$ cat src/rtl/jtag_pkg.sv
// jtag_pkg
//   Shared definitions for the JTAG TAP target and its FSM.
//   - tap_state_t : 4-bit IEEE 1149.1 TAP state encoding (also used by the
//                   engine that drives this target).
//   - IDCODE / USER / BYPASS : instruction codes.
//   - IR_CAPTURE  : fixed pattern loaded into the IR in Capture-IR.
//   - dr_sel_t    : which data register the current instruction selects.
package jtag_pkg;

   typedef enum logic [3:0] {
      TLR    = 4'h0,
      RTI    = 4'h1,
      SEL_DR = 4'h2,
      CAP_DR = 4'h3,
      SH_DR  = 4'h4,
      EX1_DR = 4'h5,
      PAU_DR = 4'h6,
      EX2_DR = 4'h7,
      UPD_DR = 4'h8,
      SEL_IR = 4'h9,
      CAP_IR = 4'hA,
      SH_IR  = 4'hB,
      EX1_IR = 4'hC,
      PAU_IR = 4'hD,
      EX2_IR = 4'hE,
      UPD_IR = 4'hF
   } tap_state_t;

   localparam logic [3:0] IDCODE     = 4'h1;
   localparam logic [3:0] USER       = 4'h2;
   localparam logic [3:0] BYPASS     = 4'hF;
   localparam logic [3:0] IR_CAPTURE = 4'b0101;

   typedef enum logic [1:0] {
      DR_BYPASS = 2'd0,
      DR_IDCODE = 2'd1,
      DR_USER   = 2'd2
   } dr_sel_t;

endpackage

$ cat src/rtl/jtag_tap_fsm.sv
// jtag_tap_fsm
//   IEEE 1149.1 16-state TAP controller. Advances one state per qualified
//   TCK rising edge using the (already synchronised) TMS value.
//   Ports:
//     clk     - system clock
//     rst     - asynchronous active-low reset (forces TLR)
//     i_adv   - one-clk strobe: a TCK rising edge was detected
//     i_tms   - synchronised TMS
//     o_state - current TAP state (registered)
module jtag_tap_fsm
   import jtag_pkg::*;
(
   input  logic       clk,
   input  logic       rst,
   input  logic       i_adv,
   input  logic       i_tms,
   output tap_state_t o_state
);

   tap_state_t r_state;

   always_ff @(posedge clk or negedge rst) begin
      if (!rst) begin
         r_state <= TLR;
      end else if (i_adv) begin
         case (r_state)
            TLR:     r_state <= i_tms ? TLR    : RTI;
            RTI:     r_state <= i_tms ? SEL_DR : RTI;
            SEL_DR:  r_state <= i_tms ? SEL_IR : CAP_DR;
            CAP_DR:  r_state <= i_tms ? EX1_DR : SH_DR;
            SH_DR:   r_state <= i_tms ? EX1_DR : SH_DR;
            EX1_DR:  r_state <= i_tms ? UPD_DR : PAU_DR;
            PAU_DR:  r_state <= i_tms ? EX2_DR : PAU_DR;
            EX2_DR:  r_state <= i_tms ? UPD_DR : SH_DR;
            UPD_DR:  r_state <= i_tms ? SEL_DR : RTI;
            SEL_IR:  r_state <= i_tms ? TLR    : CAP_IR;
            CAP_IR:  r_state <= i_tms ? EX1_IR : SH_IR;
            SH_IR:   r_state <= i_tms ? EX1_IR : SH_IR;
            EX1_IR:  r_state <= i_tms ? UPD_IR : PAU_IR;
            PAU_IR:  r_state <= i_tms ? EX2_IR : PAU_IR;
            EX2_IR:  r_state <= i_tms ? UPD_IR : SH_IR;
            UPD_IR:  r_state <= i_tms ? SEL_DR : RTI;
            default: r_state <= TLR;
         endcase
      end
   end

   assign o_state = r_state;

endmodule

$ cat src/rtl/jtag_tap_target.sv
// jtag_tap_target
//   JTAG TAP responder clocked entirely by the system clock. TCK/TMS/TDI are
//   oversampled through 2-FF synchronisers; a third TCK flop yields rise/fall
//   strobes that drive the TAP FSM, the IR and the IDCODE/USER/BYPASS data
//   registers.
//   Ports:
//     clk, rst        - system clock, asynchronous active-low reset
//     TCK, TMS, TDI   - JTAG pins (asynchronous to clk)
//     TDO, tdo_en     - JTAG data out and its enable (Shift-IR/Shift-DR only)
//     user_data_in    - value captured into USER in Capture-DR
//     user_data_out   - last value shifted in under USER, written in Update-DR
//     user_update     - one-clk pulse when user_data_out is written
//     tap_state       - current TAP state (debug)
//     ir_out          - current instruction
module jtag_tap_target
   import jtag_pkg::*;
#(
   parameter int          IR_LEN       = 4,
   parameter logic [31:0] IDCODE_VALUE = 32'h4A54_0001,
   parameter int          USER_LEN     = 32
) (
   input  logic                clk,
   input  logic                rst,
   input  logic                TCK,
   input  logic                TMS,
   input  logic                TDI,
   output logic                TDO,
   output logic                tdo_en,
   input  logic [USER_LEN-1:0] user_data_in,
   output logic [USER_LEN-1:0] user_data_out,
   output logic                user_update,
   output logic [3:0]          tap_state,
   output logic [IR_LEN-1:0]   ir_out
);

   logic [1:0]          r_tck_sync, r_tms_sync, r_tdi_sync;
   logic                r_tck_prev;
   logic [IR_LEN-1:0]   r_ir, r_ir_sr;
   logic [31:0]         r_idcode_sr;
   logic [USER_LEN-1:0] r_user_sr, r_user_out;
   logic                r_bypass_sr;
   logic                r_tdo, r_user_update;

   logic       w_tck_rise, w_tck_fall, w_tms, w_tdi, w_shift, w_dr_lsb;
   tap_state_t w_state;
   dr_sel_t    w_dr_sel;

   always_ff @(posedge clk or negedge rst) begin
      if (!rst) begin
         r_tck_sync <= '0;
         r_tms_sync <= '0;
         r_tdi_sync <= '0;
         r_tck_prev <= 1'b0;
      end else begin
         r_tck_sync <= {r_tck_sync[0], TCK};
         r_tms_sync <= {r_tms_sync[0], TMS};
         r_tdi_sync <= {r_tdi_sync[0], TDI};
         r_tck_prev <= r_tck_sync[1];
      end
   end

   assign w_tck_rise = r_tck_sync[1] & ~r_tck_prev;
   assign w_tck_fall = ~r_tck_sync[1] & r_tck_prev;
   assign w_tms      = r_tms_sync[1];
   assign w_tdi      = r_tdi_sync[1];

   jtag_tap_fsm u_fsm (
      .clk     (clk),
      .rst     (rst),
      .i_adv   (w_tck_rise),
      .i_tms   (w_tms),
      .o_state (w_state)
   );

   // Any code other than IDCODE/USER falls back to BYPASS.
   always_comb begin
      w_dr_sel = DR_BYPASS;
      if (r_ir == IR_LEN'(IDCODE))
         w_dr_sel = DR_IDCODE;
      else if (r_ir == IR_LEN'(USER))
         w_dr_sel = DR_USER;
   end

   always_comb begin
      w_dr_lsb = r_bypass_sr;
      case (w_dr_sel)
         DR_IDCODE: w_dr_lsb = r_idcode_sr[0];
         DR_USER:   w_dr_lsb = r_user_sr[0];
         default:   w_dr_lsb = r_bypass_sr;
      endcase
   end

   assign w_shift = (w_state == SH_DR) || (w_state == SH_IR);

   always_ff @(posedge clk or negedge rst) begin
      if (!rst) begin
         r_ir          <= IR_LEN'(IDCODE);
         r_ir_sr       <= '0;
         r_idcode_sr   <= '0;
         r_user_sr     <= '0;
         r_user_out    <= '0;
         r_bypass_sr   <= 1'b0;
         r_tdo         <= 1'b0;
         r_user_update <= 1'b0;
      end else begin
         r_user_update <= 1'b0;

         if (w_state == TLR)
            r_ir <= IR_LEN'(IDCODE);

         // Capture/shift act on the state being left at this TCK rise.
         if (w_tck_rise) begin
            case (w_state)
               CAP_IR: r_ir_sr <= IR_LEN'(IR_CAPTURE);
               SH_IR:  r_ir_sr <= {w_tdi, r_ir_sr[IR_LEN-1:1]};
               CAP_DR: begin
                  case (w_dr_sel)
                     DR_IDCODE: r_idcode_sr <= IDCODE_VALUE;
                     DR_USER:   r_user_sr   <= user_data_in;
                     default:   r_bypass_sr <= 1'b0;
                  endcase
               end
               SH_DR: begin
                  case (w_dr_sel)
                     DR_IDCODE: r_idcode_sr <= {w_tdi, r_idcode_sr[31:1]};
                     DR_USER:   r_user_sr   <= {w_tdi, r_user_sr[USER_LEN-1:1]};
                     default:   r_bypass_sr <= w_tdi;
                  endcase
               end
               default: ;
            endcase
         end

         if (w_tck_fall) begin
            case (w_state)
               SH_IR:  r_tdo <= r_ir_sr[0];
               SH_DR:  r_tdo <= w_dr_lsb;
               UPD_IR: r_ir  <= r_ir_sr;
               UPD_DR: begin
                  if (w_dr_sel == DR_USER) begin
                     r_user_out    <= r_user_sr;
                     r_user_update <= 1'b1;
                  end
               end
               default: ;
            endcase
         end

         // Stale shift data must not reappear on the next entry to a shift state.
         if (!w_shift)
            r_tdo <= 1'b0;
      end
   end

   assign TDO           = r_tdo & w_shift;
   assign tdo_en        = w_shift;
   assign user_data_out = r_user_out;
   assign user_update   = r_user_update;
   assign tap_state     = w_state;
   assign ir_out        = r_ir;

endmodule

$ cat config.mk
export PLATFORM = asap7
export DESIGN_NAME = jtag_tap_target
export DESIGN_NICKNAME = d
export VERILOG_FILES = /design/src/rtl/jtag_pkg.sv /design/src/rtl/jtag_tap_fsm.sv /design/src/rtl/jtag_tap_target.sv
export SDC_FILE = /design/constraint.sdc
export NUM_CORES = 1
export LEC_CHECK = 0
export ABC_AREA = 0
export BUFFER_PORTS_ARGS = -buffer_cell BUFx2_ASAP7_75t_R
export CORE_AREA = 1.5 1.5 18.4 18.6
export CORNER = WC
export CTS_CLUSTER_SIZE = 25
export DETAILED_ROUTE_END_ITERATION = 8
export DIE_AREA = 0 0 19.9 20.1
export GPL_TIMING_DRIVEN = 0
export PLACE_DENSITY = 0.45
export SETUP_SLACK_MARGIN = 2.0
export SLEW_MARGIN = 25
export SYNTH_ARGS = -nofsm -noshare
export SYNTH_HDL_FRONTEND = slang
export SYNTH_HIERARCHICAL = 1
export SYNTH_MINIMUM_KEEP_SIZE = 0
export SYNTH_SLANG_ARGS = --single-unit
export TNS_END_PERCENT = 30
$ cat constraint.sdc
# times in ps, capacitances in fF
create_clock -name clk -period 1070 [get_ports clk]
set_input_delay 53.5 -clock clk [delete_from_list [all_inputs] [get_ports clk]]
set_output_delay 53.5 -clock clk [all_outputs]
set_load 2 [all_outputs]
# Word-level counts from Yosys, hierarchy flattened
# Index checks and enable logic that the tools add are counted.
# op_classes
muxes	35
bitwise_logic	5
n_reduce_logical	14
eq_ne	27
# ops
op	n
32-bit 2-to-1 mux	4
32-bit one-hot mux with 2 select lines	2
4-bit one-hot mux with 12 select lines	1
4-bit equality test, second input constant	8
4-bit 2-to-1 mux	7
4-bit by 3-bit equality test with 1-bit output, second input constant	4
4-bit by 2-bit equality test with 1-bit output, second input constant	3
4-bit AND reduction	3
1-bit 2-to-1 mux	10
2-bit 2-to-1 mux	5
2-bit != test, second input constant	5
4-bit by 1-bit equality test with 1-bit output, second input constant	2
4-bit one-hot mux with 2 select lines	1
3-bit 2-to-1 mux	2
1-bit one-hot mux with 2 select lines	3
2-bit OR reduction	3
4-bit logical NOT	1
2-bit by 1-bit != test with 1-bit output, second input constant	2
2-bit AND reduction	2
2-bit nonzero test	2
1-bit bitwise AND	3
3-bit by 1-bit != test with 1-bit output, second input constant	1
3-bit AND reduction	1
3-bit OR reduction	1
4 further kinds	5
# word_totals
regBits	118
inputBits	37
word_cells	94

# Longest topological paths before layout
# Gate-level depths: netlist of the first run.
# logic_depth
word_depth	8
ltp_mapped	9
mapped_depth_nobuf	6

# Modules after synthesis
# The synthesis of the first run kept the hierarchy.
# by_module_without_submodules
mod	n_inst	cells_each	area_each_um2
jtag_tap_target	1	503	78.338
jtag_tap_fsm	1	50	5.934

# Worst setup path before layout of the first run
# OpenSTA, ideal clock, no wires.
# synth_timing
kind	reg2out
startpoint	register u_fsm.r_state[1], in the netlist u_fsm/o_state[1]
endpoint	output port TDO
n_path_buf	2
path_stages_with_launch	9
t_arrival_ps	425.3
slack_ps	591.2
path_cell_list	DFFASRHQNx1 -> INVx1 -> OR3x1 -> OR2x2 -> BUFx6f -> BUFx12f -> OAI21x1 -> NAND2x2 -> INVx1
# synth_via
elab_chain_cells	3
# synth_lines
item	line	text
from (decl)	jtag_tap_fsm.sv:20	tap_state_t r_state;
from (signal assigned)	jtag_tap_fsm.sv:27	TLR: r_state <= i_tms ? TLR : RTI;
from (signal assigned)	jtag_tap_fsm.sv:28	RTI: r_state <= i_tms ? SEL_DR : RTI;
from (signal assigned)	jtag_tap_fsm.sv:29	SEL_DR: r_state <= i_tms ? SEL_IR : CAP_DR;
4-bit by 3-bit equality test with 1-bit output / 4-bit equality test (equally long branches)	jtag_tap_target.sv:93	assign w_shift = (w_state == SH_DR) || (w_state == SH_IR);
1-bit logical OR *	jtag_tap_target.sv:93	
via tdo_en	jtag_tap_target.sv:28	output logic tdo_en,
1-bit bitwise AND *	jtag_tap_target.sv:155	assign TDO = r_tdo & w_shift;
to (decl)	jtag_tap_target.sv:27	output logic TDO,
# The timed path passes the listed nets; every way through them passes the cells marked *.

# Worst setup path after layout of the first run
# layout_timing
startpoint	register u_fsm.r_state[1], in the netlist u_fsm/o_state[1]
endpoint	output port TDO
# layout_via
elab_chain_cells	3
# layout_lines
item	line
4-bit by 3-bit equality test with 1-bit output / 4-bit equality test (equally long branches)	jtag_tap_target.sv:93
1-bit logical OR *	jtag_tap_target.sv:93
1-bit bitwise AND *	jtag_tap_target.sv:155
# Every way passes the cells marked *; elsewhere a longest branch is shown, timed or not.

==> metrics.csv, run 1 <==
stage,metric,value,unit
run_status,status,"complete, no violations",
clocking,clock-root-buffer,BUFx4,
worst_setup_path,r2r_cells,7,
synthesis,ys_warn_count,33,
clocking,clock_sinks,118,
drt,routedWlPerCell,1.917,um
worst_setup_path,critical_path_class,register to primary output,
clocking,cts_buffers,17,
clocking,clk_transition_reported_paths,22,ps
timing,finalSetupViolations,0,
worst_setup_path,worstPathArrival,613,ps
worst_setup_path,crit_fanout,10,
grt,grtUsageTotal,5.576,%
drt,drt_iter0_markers,136,
synthesis,netlist_instances,553,
power,power.density,2422,nW/um^2
die,die_x,19.90,um
finish,final_area,108.2,sq um
drt,drc_errors,0,
placed_design,placed_area,99.79,sq um
placed_design,gp_congestion,0.5233,
power,swShare,34.01,%
synthesis,synth_compound_area_share,20.29,%
finish,fin_cells,951,
power,internal-power,0.0001717,W
die,die_h,20.10,um
finish,drive_gt1_share,34.22,%
synthesis,synth.area.top_cells,"DFFASRHQNx1, OA21x2, NAND2x1, OAI21x1, AO21x1",
placed_design,dp.cells,875,
grt,grt_start_max_net_pins,34,
timing,worst_pin_slew,182.2,ps
power,power.leakage,1240,nW
drt,vias,5908,
synthesis,synth_cell_types,36,
clocking,cts_tree,built,
placed_design,dp_hpwl,1.314,mm
power,p_sw,0.00008911,W
synthesis,netlist_area,84.27,sq um
placed_design,port_buffers,79,
synthesis,yosys.area_share.simple,18.86,%
worst_setup_path,rr_endpoint,r_idcode_sr[25],
synthesis,synth-async-reset-ratio,100.0,%
power,vdd_drop_max,0.0007835,V
worst_setup_path,required,1017,ps
power,pwr-share-clk,43.5,%
finish,area.growth.synth_to_final,28.39,%
die,die_area,400.0,sq um
clocking,cts.htree.levels,4,
drt,detail-route-antenna-nets,0,
worst_setup_path,reg2reg_slack,543,ps
worst_hold_path,hold_path_startpoint,TCK,
die,floorplan.initialDensity,29.88,%
timing,finClkSkew,8.201,ps
synthesis,synth_comb_area_leader,compound AO/OA/AOI/OAI gates,
finish,num-nets-final,852,
grt,grt_pass1_wl,2.863,mm
grt,grt_pass1_vias,5517,
synthesis,synth_seq_cells,118,
job,drv_cap,0,
timing,max_freq,1500,MHz
drt,via_per_inst,6.212,
drt,routed_wl,1.823,mm
worst_hold_path,hp-class,primary input to register,
clocking,cts.path.max_buffers,2,
timing,finalCriticalPeriod,666.6,ps
synthesis,synthAdderAreaFrac,0,%
synthesis,yosys.area_share.xor_xnor,0.2076,%
clocking,cts_setup_buffers,0,
timing,rsz0062_at_grt,no,
synthesis,netlist.area_leader.share,53.08,%
worst_setup_path,timing.rr.start,u_fsm/o_state[1],
timing,final.period_utilization,62.30,%
die,fp-row-count,62,
power,pwr-share-comb,25.2,%
timing,slew-limit-headroom,43.05,%
timing,finalHoldViolCount,0,
synthesis,ys.flop_type,DFFASRHQNx1,
clocking,clkLatencyLatePin,122,ps
finish,antenna_cells,0,
clocking,post_cts_resized,0,
synthesis,avgSynthCellArea,0.1524,sq um
worst_hold_path,hold-path-cell-count,4,
worst_setup_path,endpoint_kind,primary output,
worst_setup_path,start_kind,register,
timing,drv_slew,0,
die,core-area,282.0,sq um
power,p_seq_share,31.2,%
worst_hold_path,whs_endpoint,r_tck_sync[0],
synthesis,synth_largest_area_cell,DFFASRHQNx1,
timing,tns,0,ps
grt,overflow,0,
synthesis,ys_seq_area_share,53.08,%
drt,drt_pass1_iterations,3,
die,ios,80,
[Yosys cell counts (all sizes together) (3+ instances only)]
master and number:
BUF 36, OAI21 31, DFFASRHQN 118, OA211 6, OA21 66, OR3 37, AOI21 10, AND4 3
NOR2 37, AND2 5, OR2 3, INV 56, NAND2 74, AO21 39, AND3 16
[power by group through the flow]
stage | logic [W] | registers, W | clock network, W
floorplan | 0.0000505 | 0.0000825 | 0
global placement | 0.0000628 | 0.0000834 | 0
detailed placement | 0.0000642 | 0.0000834 | 0
CTS | 0.0000666 | 0.0000819 | 0.000117
global route | 0.0000700 | 0.0000826 | 0.000120
finish | 0.0000661 | 0.0000819 | 0.000114
[area by class of cell]
| cell class | count | area [sq um] |
|---|---|---|
| clock inverter | 9 | 0.7727 |
| inverter | 56 | 2.566 |
| tap | 124 | 3.616 |
| buffer | 36 | 3.718 |
| tie | 118 | 5.161 |
| sequential | 118 | 44.73 |
| timing repair buffer | 127 | 10.10 |
| fill | 1404 | 173.8 |
| multi-input combinational | 341 | 33.17 |
| clock buffer | 22 | 4.359 |
[per-layer routing]
layer / vias to the layer above / wire length [um] / GRT usage [%]
M7: - / 0 / 0
M6: 0 / 0 / 0
M5: 0 / 52 / 1.521
M4: 52 / 135 / 1.689
M3: 289 / 852 / 10.63
M2: 3343 / 783 / 13.51
M1: 2224 / - / -
[critical path, stage by stage, from the launching register on]
cell and delay (ps):
DFFASRHQNx1 123, INVx1 70, OR3x1 72, OR2x2 44
BUFx6f 33, BUFx12f 35, OAI21x1 27, NAND2x2 29
INVx1 17, BUFx2 32
[worst max-delay path by stage]
stage | to | startpoint | slack, ps | cells after the start
global placement | ir_out[0] | rst | 513 | 1
detailed placement | TDO | u_fsm/o_state[1] | 538 | 9
global route | TDO | u_fsm/o_state[1] | 375 | 9
floorplan | TDO | u_fsm/o_state[1] | 591 | 8
finish | TDO | u_fsm/o_state[1] | 403 | 9
CTS | TDO | u_fsm/o_state[1] | 402 | 9
[stage by stage]
| step | setup slack [ps] | hold slack [ps] | util (%) | total power (W) |
|---|---|---|---|---|
| floorplan | 591.2 | 10.66 | - | 0.0001331 |
| global placement | 513.5 | 60.57 | 35.00 | 0.0001462 |
| detailed placement | 538.2 | 60.42 | 35.38 | 0.0001476 |
| CTS | 401.6 | 1.239 | 38.34 | 0.0002652 |
| global route | 374.6 | 3.263 | 38.36 | 0.0002726 |
| finish | 403.4 | 9.661 | 38.36 | 0.0002620 |
[flip-flops by register name, indices dropped and copies added (netlist names)]
register	count
r_ir_sr	4
r_tck_prev	1
r_user_sr	32
ir_out	4
r_bypass_sr	1
r_tms_sync	2
r_tdo	1
r_tck_sync	2
r_idcode_sr	32
u_fsm/o_state	4
user_update	1
r_tdi_sync	2
user_data_out	32
[timing repair]
item | in CTS | in global routing
hold endpoints to repair | 120 | 5
hold buffers | 44 | 1
setup endpoints to repair | 0 | 0
[logic make-up (layout without fill, tap and decap cells)]
| logic type | after synthesis | in the layout |
|---|---|---|
| and+or+nand+nor | 179 | 179 |
| AOI/OAI and AO/OA | 161 | 161 |
| DFF | 118 | 118 |
| buffers and inverters | 92 | 250 |
| other | 2 | 118 |
| xor gates and xnor gates | 1 | 1 |
[cell usage in the layout (no fill, tap or decap), drive strengths merged, types with 2 or more instances in the layout]
master / Yosys / layout
AND2: 5 / 5
AND4: 3 / 3
OA211: 6 / 6
AOI21: 10 / 10
OR2: 3 / 3
NOR2: 37 / 37
INV: 56 / 65
OAI21: 31 / 31
OR4: 2 / 2
AO211: 2 / 2
OR3: 37 / 37
AO21: 39 / 39
TIEHI: 2 / 118
AND3: 16 / 16
NAND2: 74 / 74
OA21: 66 / 66
DFFASRHQN: 118 / 118
BUF: 36 / 185
Note: power is estimated with default switching activity, not from simulation.
==> run 2, diff against run 1 <==
--- a/config.mk
+++ b/config.mk
@@ -13,7 +13,7 @@
 export DETAILED_ROUTE_END_ITERATION = 8
 export DIE_AREA = 0 0 19.9 20.1
 export GPL_TIMING_DRIVEN = 0
-export PLACE_DENSITY = 0.45
+export PLACE_DENSITY = 0.47
 export SETUP_SLACK_MARGIN = 2.0
 export SLEW_MARGIN = 25
 export SYNTH_ARGS = -nofsm -noshare
==> constraint.sdc (replaced) <==
# times in ps, capacitances in fF
create_clock -name clk -period 585 [get_ports clk]
set_input_delay 29.25 -clock clk [delete_from_list [all_inputs] [get_ports clk]]
set_output_delay 29.25 -clock clk [all_outputs]
set_load 2 [all_outputs]
==> metrics.csv, run 2 (same netlist as run 1, synthesis figures left out) <==
stage,metric,value,unit,change
run_status,status,"complete, no violations",,
clocking,cts_tree,built,,
finish,fin_cells,995,,+4.6%
timing,max_freq,1795,MHz,
worst_setup_path,reg2reg_slack,137,ps,-406 ps
placed_design,port_buffers,79,,unchanged
clocking,clkLatencyLatePin,122,ps,about the same
timing,rsz0062_at_grt,no,,
die,ios,80,,unchanged
power,power.leakage,1290,nW,+4.1%
die,floorplan.initialDensity,29.88,%,unchanged
clocking,clk_transition_reported_paths,20,ps,-2 ps
grt,grt_pass1_vias,5858,,+6.2%
drt,m4_length,136,um,+0.74%
timing,final.period_utilization,95.25,%,
job,drv_cap,0,,unchanged
finish,final_cell_mix,"BUFx2, DFFASRHQNx1, TIEHIx1",,
drt,drt_pass1_iterations,3,,unchanged
drt,routed_wl,1.817,mm,-0.33%
clocking,clock-root-buffer,BUFx4,,
clocking,cts_buffers,17,,unchanged
power,vdd_drop_max,0.001690,V,+120%
worst_setup_path,crit_fanout,13,,+3
die,die_x,19.90,um,unchanged
drt,vias,6043,,+2.3%
drt,drc_errors,0,,unchanged
timing,worst_pin_slew,162.3,ps,-19.97 ps
timing,slew-limit-headroom,49.29,%,+6.2 points
timing,whs,5.694,ps,-3.967 ps
drt,wl_m2,772,um,-1.4%
die,fp-row-count,62,,unchanged
timing,finalSetupViolations,0,,unchanged
finish,num-nets-final,895,,+5.0%
placed_design,dp_hpwl,1.286,mm,-2.1%
drt,via_per_inst,6.073,,-2.2%
clocking,clock_sinks,118,,unchanged
worst_setup_path,timing.rr.start,u_fsm/o_state[0],,
grt,grtUsageTotal,5.633,%,+0.057 points
die,core-area,282.0,sq um,unchanged
grt,grt_start_max_net_pins,55,,+62%
worst_hold_path,hp-class,primary input to async pin,,
placed_design,gp_congestion,0.5273,,+0.76%
drt,detail-route-antenna-nets,0,,unchanged
worst_setup_path,endpoint_kind,primary output,,
finish,area.growth.synth_to_final,32.44,%,
drt,wl_m3,860,um,+0.94%
finish,final_util,39.57,%,+1.2 points
placed_design,dp.cells,874,,-0.11%
power,power.density,4435,nW/um^2,+83%
die,die_area,400.0,sq um,unchanged
timing,tns,0,ps,unchanged
worst_setup_path,rr_endpoint,r_idcode_sr[25],,
grt,grt_pass1_wl,2.922,mm,+2.1%
clocking,cts.path.max_buffers,2,,unchanged
drt,drt_iter0_markers,132,,-2.9%
grt,overflow,0,,unchanged
timing,finalCriticalPeriod,557.2,ps,
worst_setup_path,required,556,ps,-461 ps
worst_setup_path,worstPathArrival,528,ps,-85 ps
worst_setup_path,critical_path_class,register to primary output,,
clocking,cts.htree.levels,4,,unchanged
finish,drive_gt1_share,37.77,%,+3.6 points
timing,finClkSkew,7.924,ps,-0.2767 ps
finish,final_common_cell,BUFx2,,
finish,antenna_cells,0,,unchanged
die,die_h,20.10,um,unchanged
worst_setup_path,r2r_cells,8,,+1
drt,top_layer_used,M5,,
timing,finalHoldViolCount,0,,unchanged
timing,drv_slew,0,,unchanged
drt,routedWlPerCell,1.826,um,-4.7%
worst_setup_path,start_kind,register,,
run 2: worst max-delay path: stages, from the launching register on:
cell and delay (ps):
DFFASRHQNx1 86, BUFx6f 35, INVx4 21, OR3x1 50, OR2x2 39, BUFx6f 33, BUFx12f 34, OAI21x1 26
NAND2x2 26, INVx1 18, BUFx2 33
run 2: worst max path at each step:
stage / startpoint / to / slack, ps / cells after the start
after CTS: u_fsm/o_state[2] / TDO / 4 / 10
after floorplan: u_fsm/o_state[1] / r_idcode_sr[22] / 110 / 7
after detailed placement: u_fsm/o_state[1] / r_idcode_sr[30] / 72 / 7
after global routing: u_fsm/o_state[3] / TDO / 4 / 10
after global placement: rst / ir_out[0] / 60 / 1
final: u_fsm/o_state[3] / TDO / 28 / 10
run 2: cell type report:
type / count / area [sq um]
buffer: 36 / 3.835
clock buffer: 27 / 4.928
clock inverter: 5 / 0.3791
fill: 1421 / 170.4
inverter: 56 / 2.654
multi-input combinational: 341 / 33.17
sequential: 118 / 44.73
tap: 124 / 3.616
tie: 118 / 5.161
timing repair buffer: 170 / 13.14
run 2: through the flow:
stage / area, sq um / total power (W) / setup WS, ps
after detailed placement: 99.58 / 0.0002686 / 72.44
after global placement: 98.72 / 0.0002656 / 60.04
after floorplan: 89.35 / 0.0002426 / 109.7
after CTS: 111.1 / 0.0004944 / 4.380
final: 111.6 / 0.0004950 / 27.76
after global routing: 111.6 / 0.0005140 / 3.959
run 2: timing repair:
action,CTS,global route
setup endpoints to repair,2,1
gates cloned,0,0
hold buffers,80,0
pin swaps,1,0
setup buffers,2,7
hold endpoints to repair,153,0
resized for setup,7,1
run 2: where the power goes:
| part | total, W | internal, W | switching, W |
|---|---|---|---|
| clock network | 0.000213 | 0.000136 | 0.0000764 |
| registers | 0.000149 | 0.000138 | 0.0000111 |
| logic | 0.000133 | 0.0000585 | 0.0000737 |
| total | 0.000495 | 0.000332 | 0.000161 |
run 2: metal layers:
metal  vias up  global-route usage, %
M1        2311                      -
M2        3409                  13.54
M3         278                  10.78
M4          45                  1.866
M5           0                  1.451
M6           0                      0
M7           -                      0
==> run 3, diff against run 2 <==
--- a/config.mk
+++ b/config.mk
@@ -7,18 +7,16 @@
 export LEC_CHECK = 0
 export ABC_AREA = 0
 export BUFFER_PORTS_ARGS = -buffer_cell BUFx2_ASAP7_75t_R
-export CORE_AREA = 1.5 1.5 18.4 18.6
+export CORE_AREA = 1.5 1.5 18.6 18.8
 export CORNER = WC
 export CTS_CLUSTER_SIZE = 25
 export DETAILED_ROUTE_END_ITERATION = 8
-export DIE_AREA = 0 0 19.9 20.1
+export DIE_AREA = 0 0 20.1 20.3
 export GPL_TIMING_DRIVEN = 0
 export PLACE_DENSITY = 0.47
 export SETUP_SLACK_MARGIN = 2.0
 export SLEW_MARGIN = 25
 export SYNTH_ARGS = -nofsm -noshare
 export SYNTH_HDL_FRONTEND = slang
-export SYNTH_HIERARCHICAL = 1
-export SYNTH_MINIMUM_KEEP_SIZE = 0
 export SYNTH_SLANG_ARGS = --single-unit
 export TNS_END_PERCENT = 30
==> metrics.csv, run 3 <==
stage,metric,value,unit,change
clocking,cts_buffers,17,,unchanged
die,die_h,20.30,um,+1.0%
grt,grt_pass1_wl,2.975,mm,+1.8%
clocking,cts_tree,built,,
finish,regArea,44.73,sq um,unchanged
power,power.leakage,1338,nW,+3.7%
run_status,status,"complete, no violations",,
die,core-area,290.3,sq um,+2.9%
timing,finClkSkew,9.185,ps,+1.260 ps
clocking,clock-root-buffer,BUFx4,,
job,drv_cap,0,,unchanged
synthesis,netlist.area_leader.share,51.96,%,-1.1 points
timing,fin_ws,53.43,ps,+25.67 ps
worst_setup_path,critical_path_class,register to primary output,,
worst_hold_path,hp-class,primary input to register,,
clocking,cts.htree.levels,4,,unchanged
synthesis,synth_cell_types,33,,-8.3%
drt,via_per_inst,6.100,,+0.44%
placed_design,dp_hpwl,1.300,mm,+1.1%
worst_setup_path,required,556,ps,about the same
synthesis,netlist_area,86.08,sq um,+2.1%
synthesis,synth_largest_area_cell,DFFASRHQNx1,,
worst_setup_path,endpoint_kind,primary output,,
synthesis,ys_seq_area_share,51.96,%,-1.1 points
synthesis,netlist_instances,565,,+2.2%
timing,tns,0,ps,unchanged
timing,finalSetupViolations,0,,unchanged
die,die_x,20.10,um,+1.0%
worst_setup_path,cp_slowest_stage_delay,113,ps,+27 ps
placed_design,placed_area,101.4,sq um,+1.8%
power,fin_total_pwr,0.0005428,W,+9.7%
timing,slew-limit-headroom,68.92,%,+20 points
die,fp-row-count,63,,+1.6%
power,power.density,4825,nW/um^2,+8.8%
drt,routed_wl,1.827,mm,+0.55%
timing,drv_slew,0,,unchanged
power,vdd_drop_max,0.001691,V,about the same
worst_setup_path,start_kind,register,,
timing,worst_pin_slew,99.46,ps,-62.80 ps
drt,drt_pass1_iterations,4,,+1
synthesis,synth-async-reset-ratio,100.0,%,unchanged
synthesis,avgSynthCellArea,0.1524,sq um,about the same
grt,grtUsageTotal,5.576,%,-0.058 points
finish,num-nets-final,899,,+0.45%
grt,grt_start_max_net_pins,48,,-13%
timing,rsz0062_at_grt,no,,
die,floorplan.initialDensity,29.66,%,-0.22 points
finish,area.growth.synth_to_final,30.67,%,
drt,routedWlPerCell,1.829,um,+0.15%
finish,final_area,112.5,sq um,+0.78%
synthesis,synthTopCellsByCount,"DFFASRHQNx1, OA21x2, NAND2x1",,
worst_setup_path,worstPathArrival,502,ps,-26 ps
grt,grt_pass1_vias,5881,,+0.39%
clocking,clock_sinks,118,,unchanged
drt,detail-route-antenna-nets,0,,unchanged
worst_setup_path,critPathTopFamily,simple AND/OR/NAND/NOR gates,,
die,die_area,408.0,sq um,+2.0%
worst_setup_path,crit_fanout,10,,-3
clocking,clk_transition_reported_paths,21,ps,about the same
drt,drc_errors,0,,unchanged
placed_design,port_buffers,79,,unchanged
finish,drive_gt1_share,37.80,%,about the same
die,ios,80,,unchanged
drt,vias,6094,,+0.84%
clocking,cts.path.max_buffers,2,,unchanged
clocking,clkLatencyLatePin,123,ps,about the same
worst_setup_path,crit_chain,"NAND2x1, OR3x1, BUFx6f, BUFx3, NAND2x2, AND2x2, BUFx2",,
synthesis,ys_warn_count,1,,-97%
synthesis,ys.flop_type,DFFASRHQNx1,,
timing,max_freq,1881,MHz,+4.8%
worst_setup_path,critPathSlowestCell,DFFASRHQNx1,,
worst_setup_path,crit_buf_inv,3,,-3
drt,drt_iter0_markers,86,,-35%
placed_design,dp_slack,154.4,ps,+82.01 ps
timing,finalCriticalPeriod,531.6,ps,-25.67 ps
finish,antenna_cells,0,,unchanged
finish,final_common_cell,BUFx2,,
synthesis,synth_seq_cells,118,,unchanged
synthesis,synth_most_common_cell,DFFASRHQNx1,,
finish,final_cell_mix,"BUFx2, DFFASRHQNx1, TIEHIx1",,
finish,multi_input_area,33.42,sq um,+0.75%
placed_design,gp_congestion,0.5133,,-2.7%
grt,overflow,0,,unchanged
synthesis,synth.area.top_cells,"DFFASRHQNx1, OA21x2, NAND2x1, OR3x1, AO21x1",,
finish,fillers,1432,,+0.77%
timing,final.period_utilization,90.87,%,-4.4 points
timing,finalHoldViolCount,0,,unchanged
run 3: power breakdown:
group,switching (W),internal [W],total [W]
Clock,0.0000769,0.000133,0.000210
Combinational,0.0000957,0.0000764,0.000173
Sequential,0.0000147,0.000145,0.000160
Total,0.000187,0.000354,0.000543
run 3: timing repair:
action | 4_1_cts | 5_1_grt
hold endpoints to repair | 115 | 0
hold buffers | 80 | 0
setup buffers | 0 | 0
run 3: through the flow:
step                      util [%]  instances  hold WS [ps]
after floorplan                  -        682        -13.59
after global placement       34.67        887         36.02
after detailed placement     34.93        889         36.15
after CTS                    38.75        999         2.766
after global routing         38.75        999        0.8503
final                        38.75        999         5.436
run 3: path summary, 6_finish.rpt:
kind                                        from                 to  slack [ps]  depth (start not counted)
worst min register to register     r_tdi_sync[0]      r_tdi_sync[1]          67                          1
worst max-delay path            u_fsm.o_state[1]                TDO          53                          7
max in group asynchronous                    rst    r_idcode_sr[16]         464                          7
worst min-delay path            user_data_in[31]      r_user_sr[31]           5                          4
min in group asynchronous                    rst  user_data_out[20]          15                          5
worst max register to register         ir_out[1]  user_data_out[28]         150                          6
run 3: final cells by class:
cell class / count / share of cell area [%]
clock inverters: 5 / 0.3759
multi-input cells: 345 / 29.71
clock buffers: 25 / 4.226
flip-flops and latches: 118 / 39.77
repair buffers: 161 / 11.06
plain buffers: 38 / 4.420
tie cells: 118 / 4.588
inverters: 63 / 2.592
well taps: 126 / 3.266
run 3: metal layers:
layer	part of all wire, %	vias up	wire length [um]	GRT usage (%)
M7	0	-	0	0
M4	6.4	55	117	1.472
M2	42	3457	767	13.03
M6	0	0	0	0
M3	49	253	887	11.02
M1	-	2329	-	-
M5	3.0	0	54	1.695
run 3: cells by family after synthesis:
family,after synthesis,synth area share (%)
buffers and inverters,101,9.163
other,1,0.05081
xor gates and xnor gates,1,0.1863
DFF,118,51.96
and+or+nand+nor,179,18.50
AOI/OAI and AO/OA,165,20.14
run 3: worst min-delay path: stages:
cell and delay (ps):
BUFx2 23, BUFx2 29, AO21x1 33, OA21x2 35
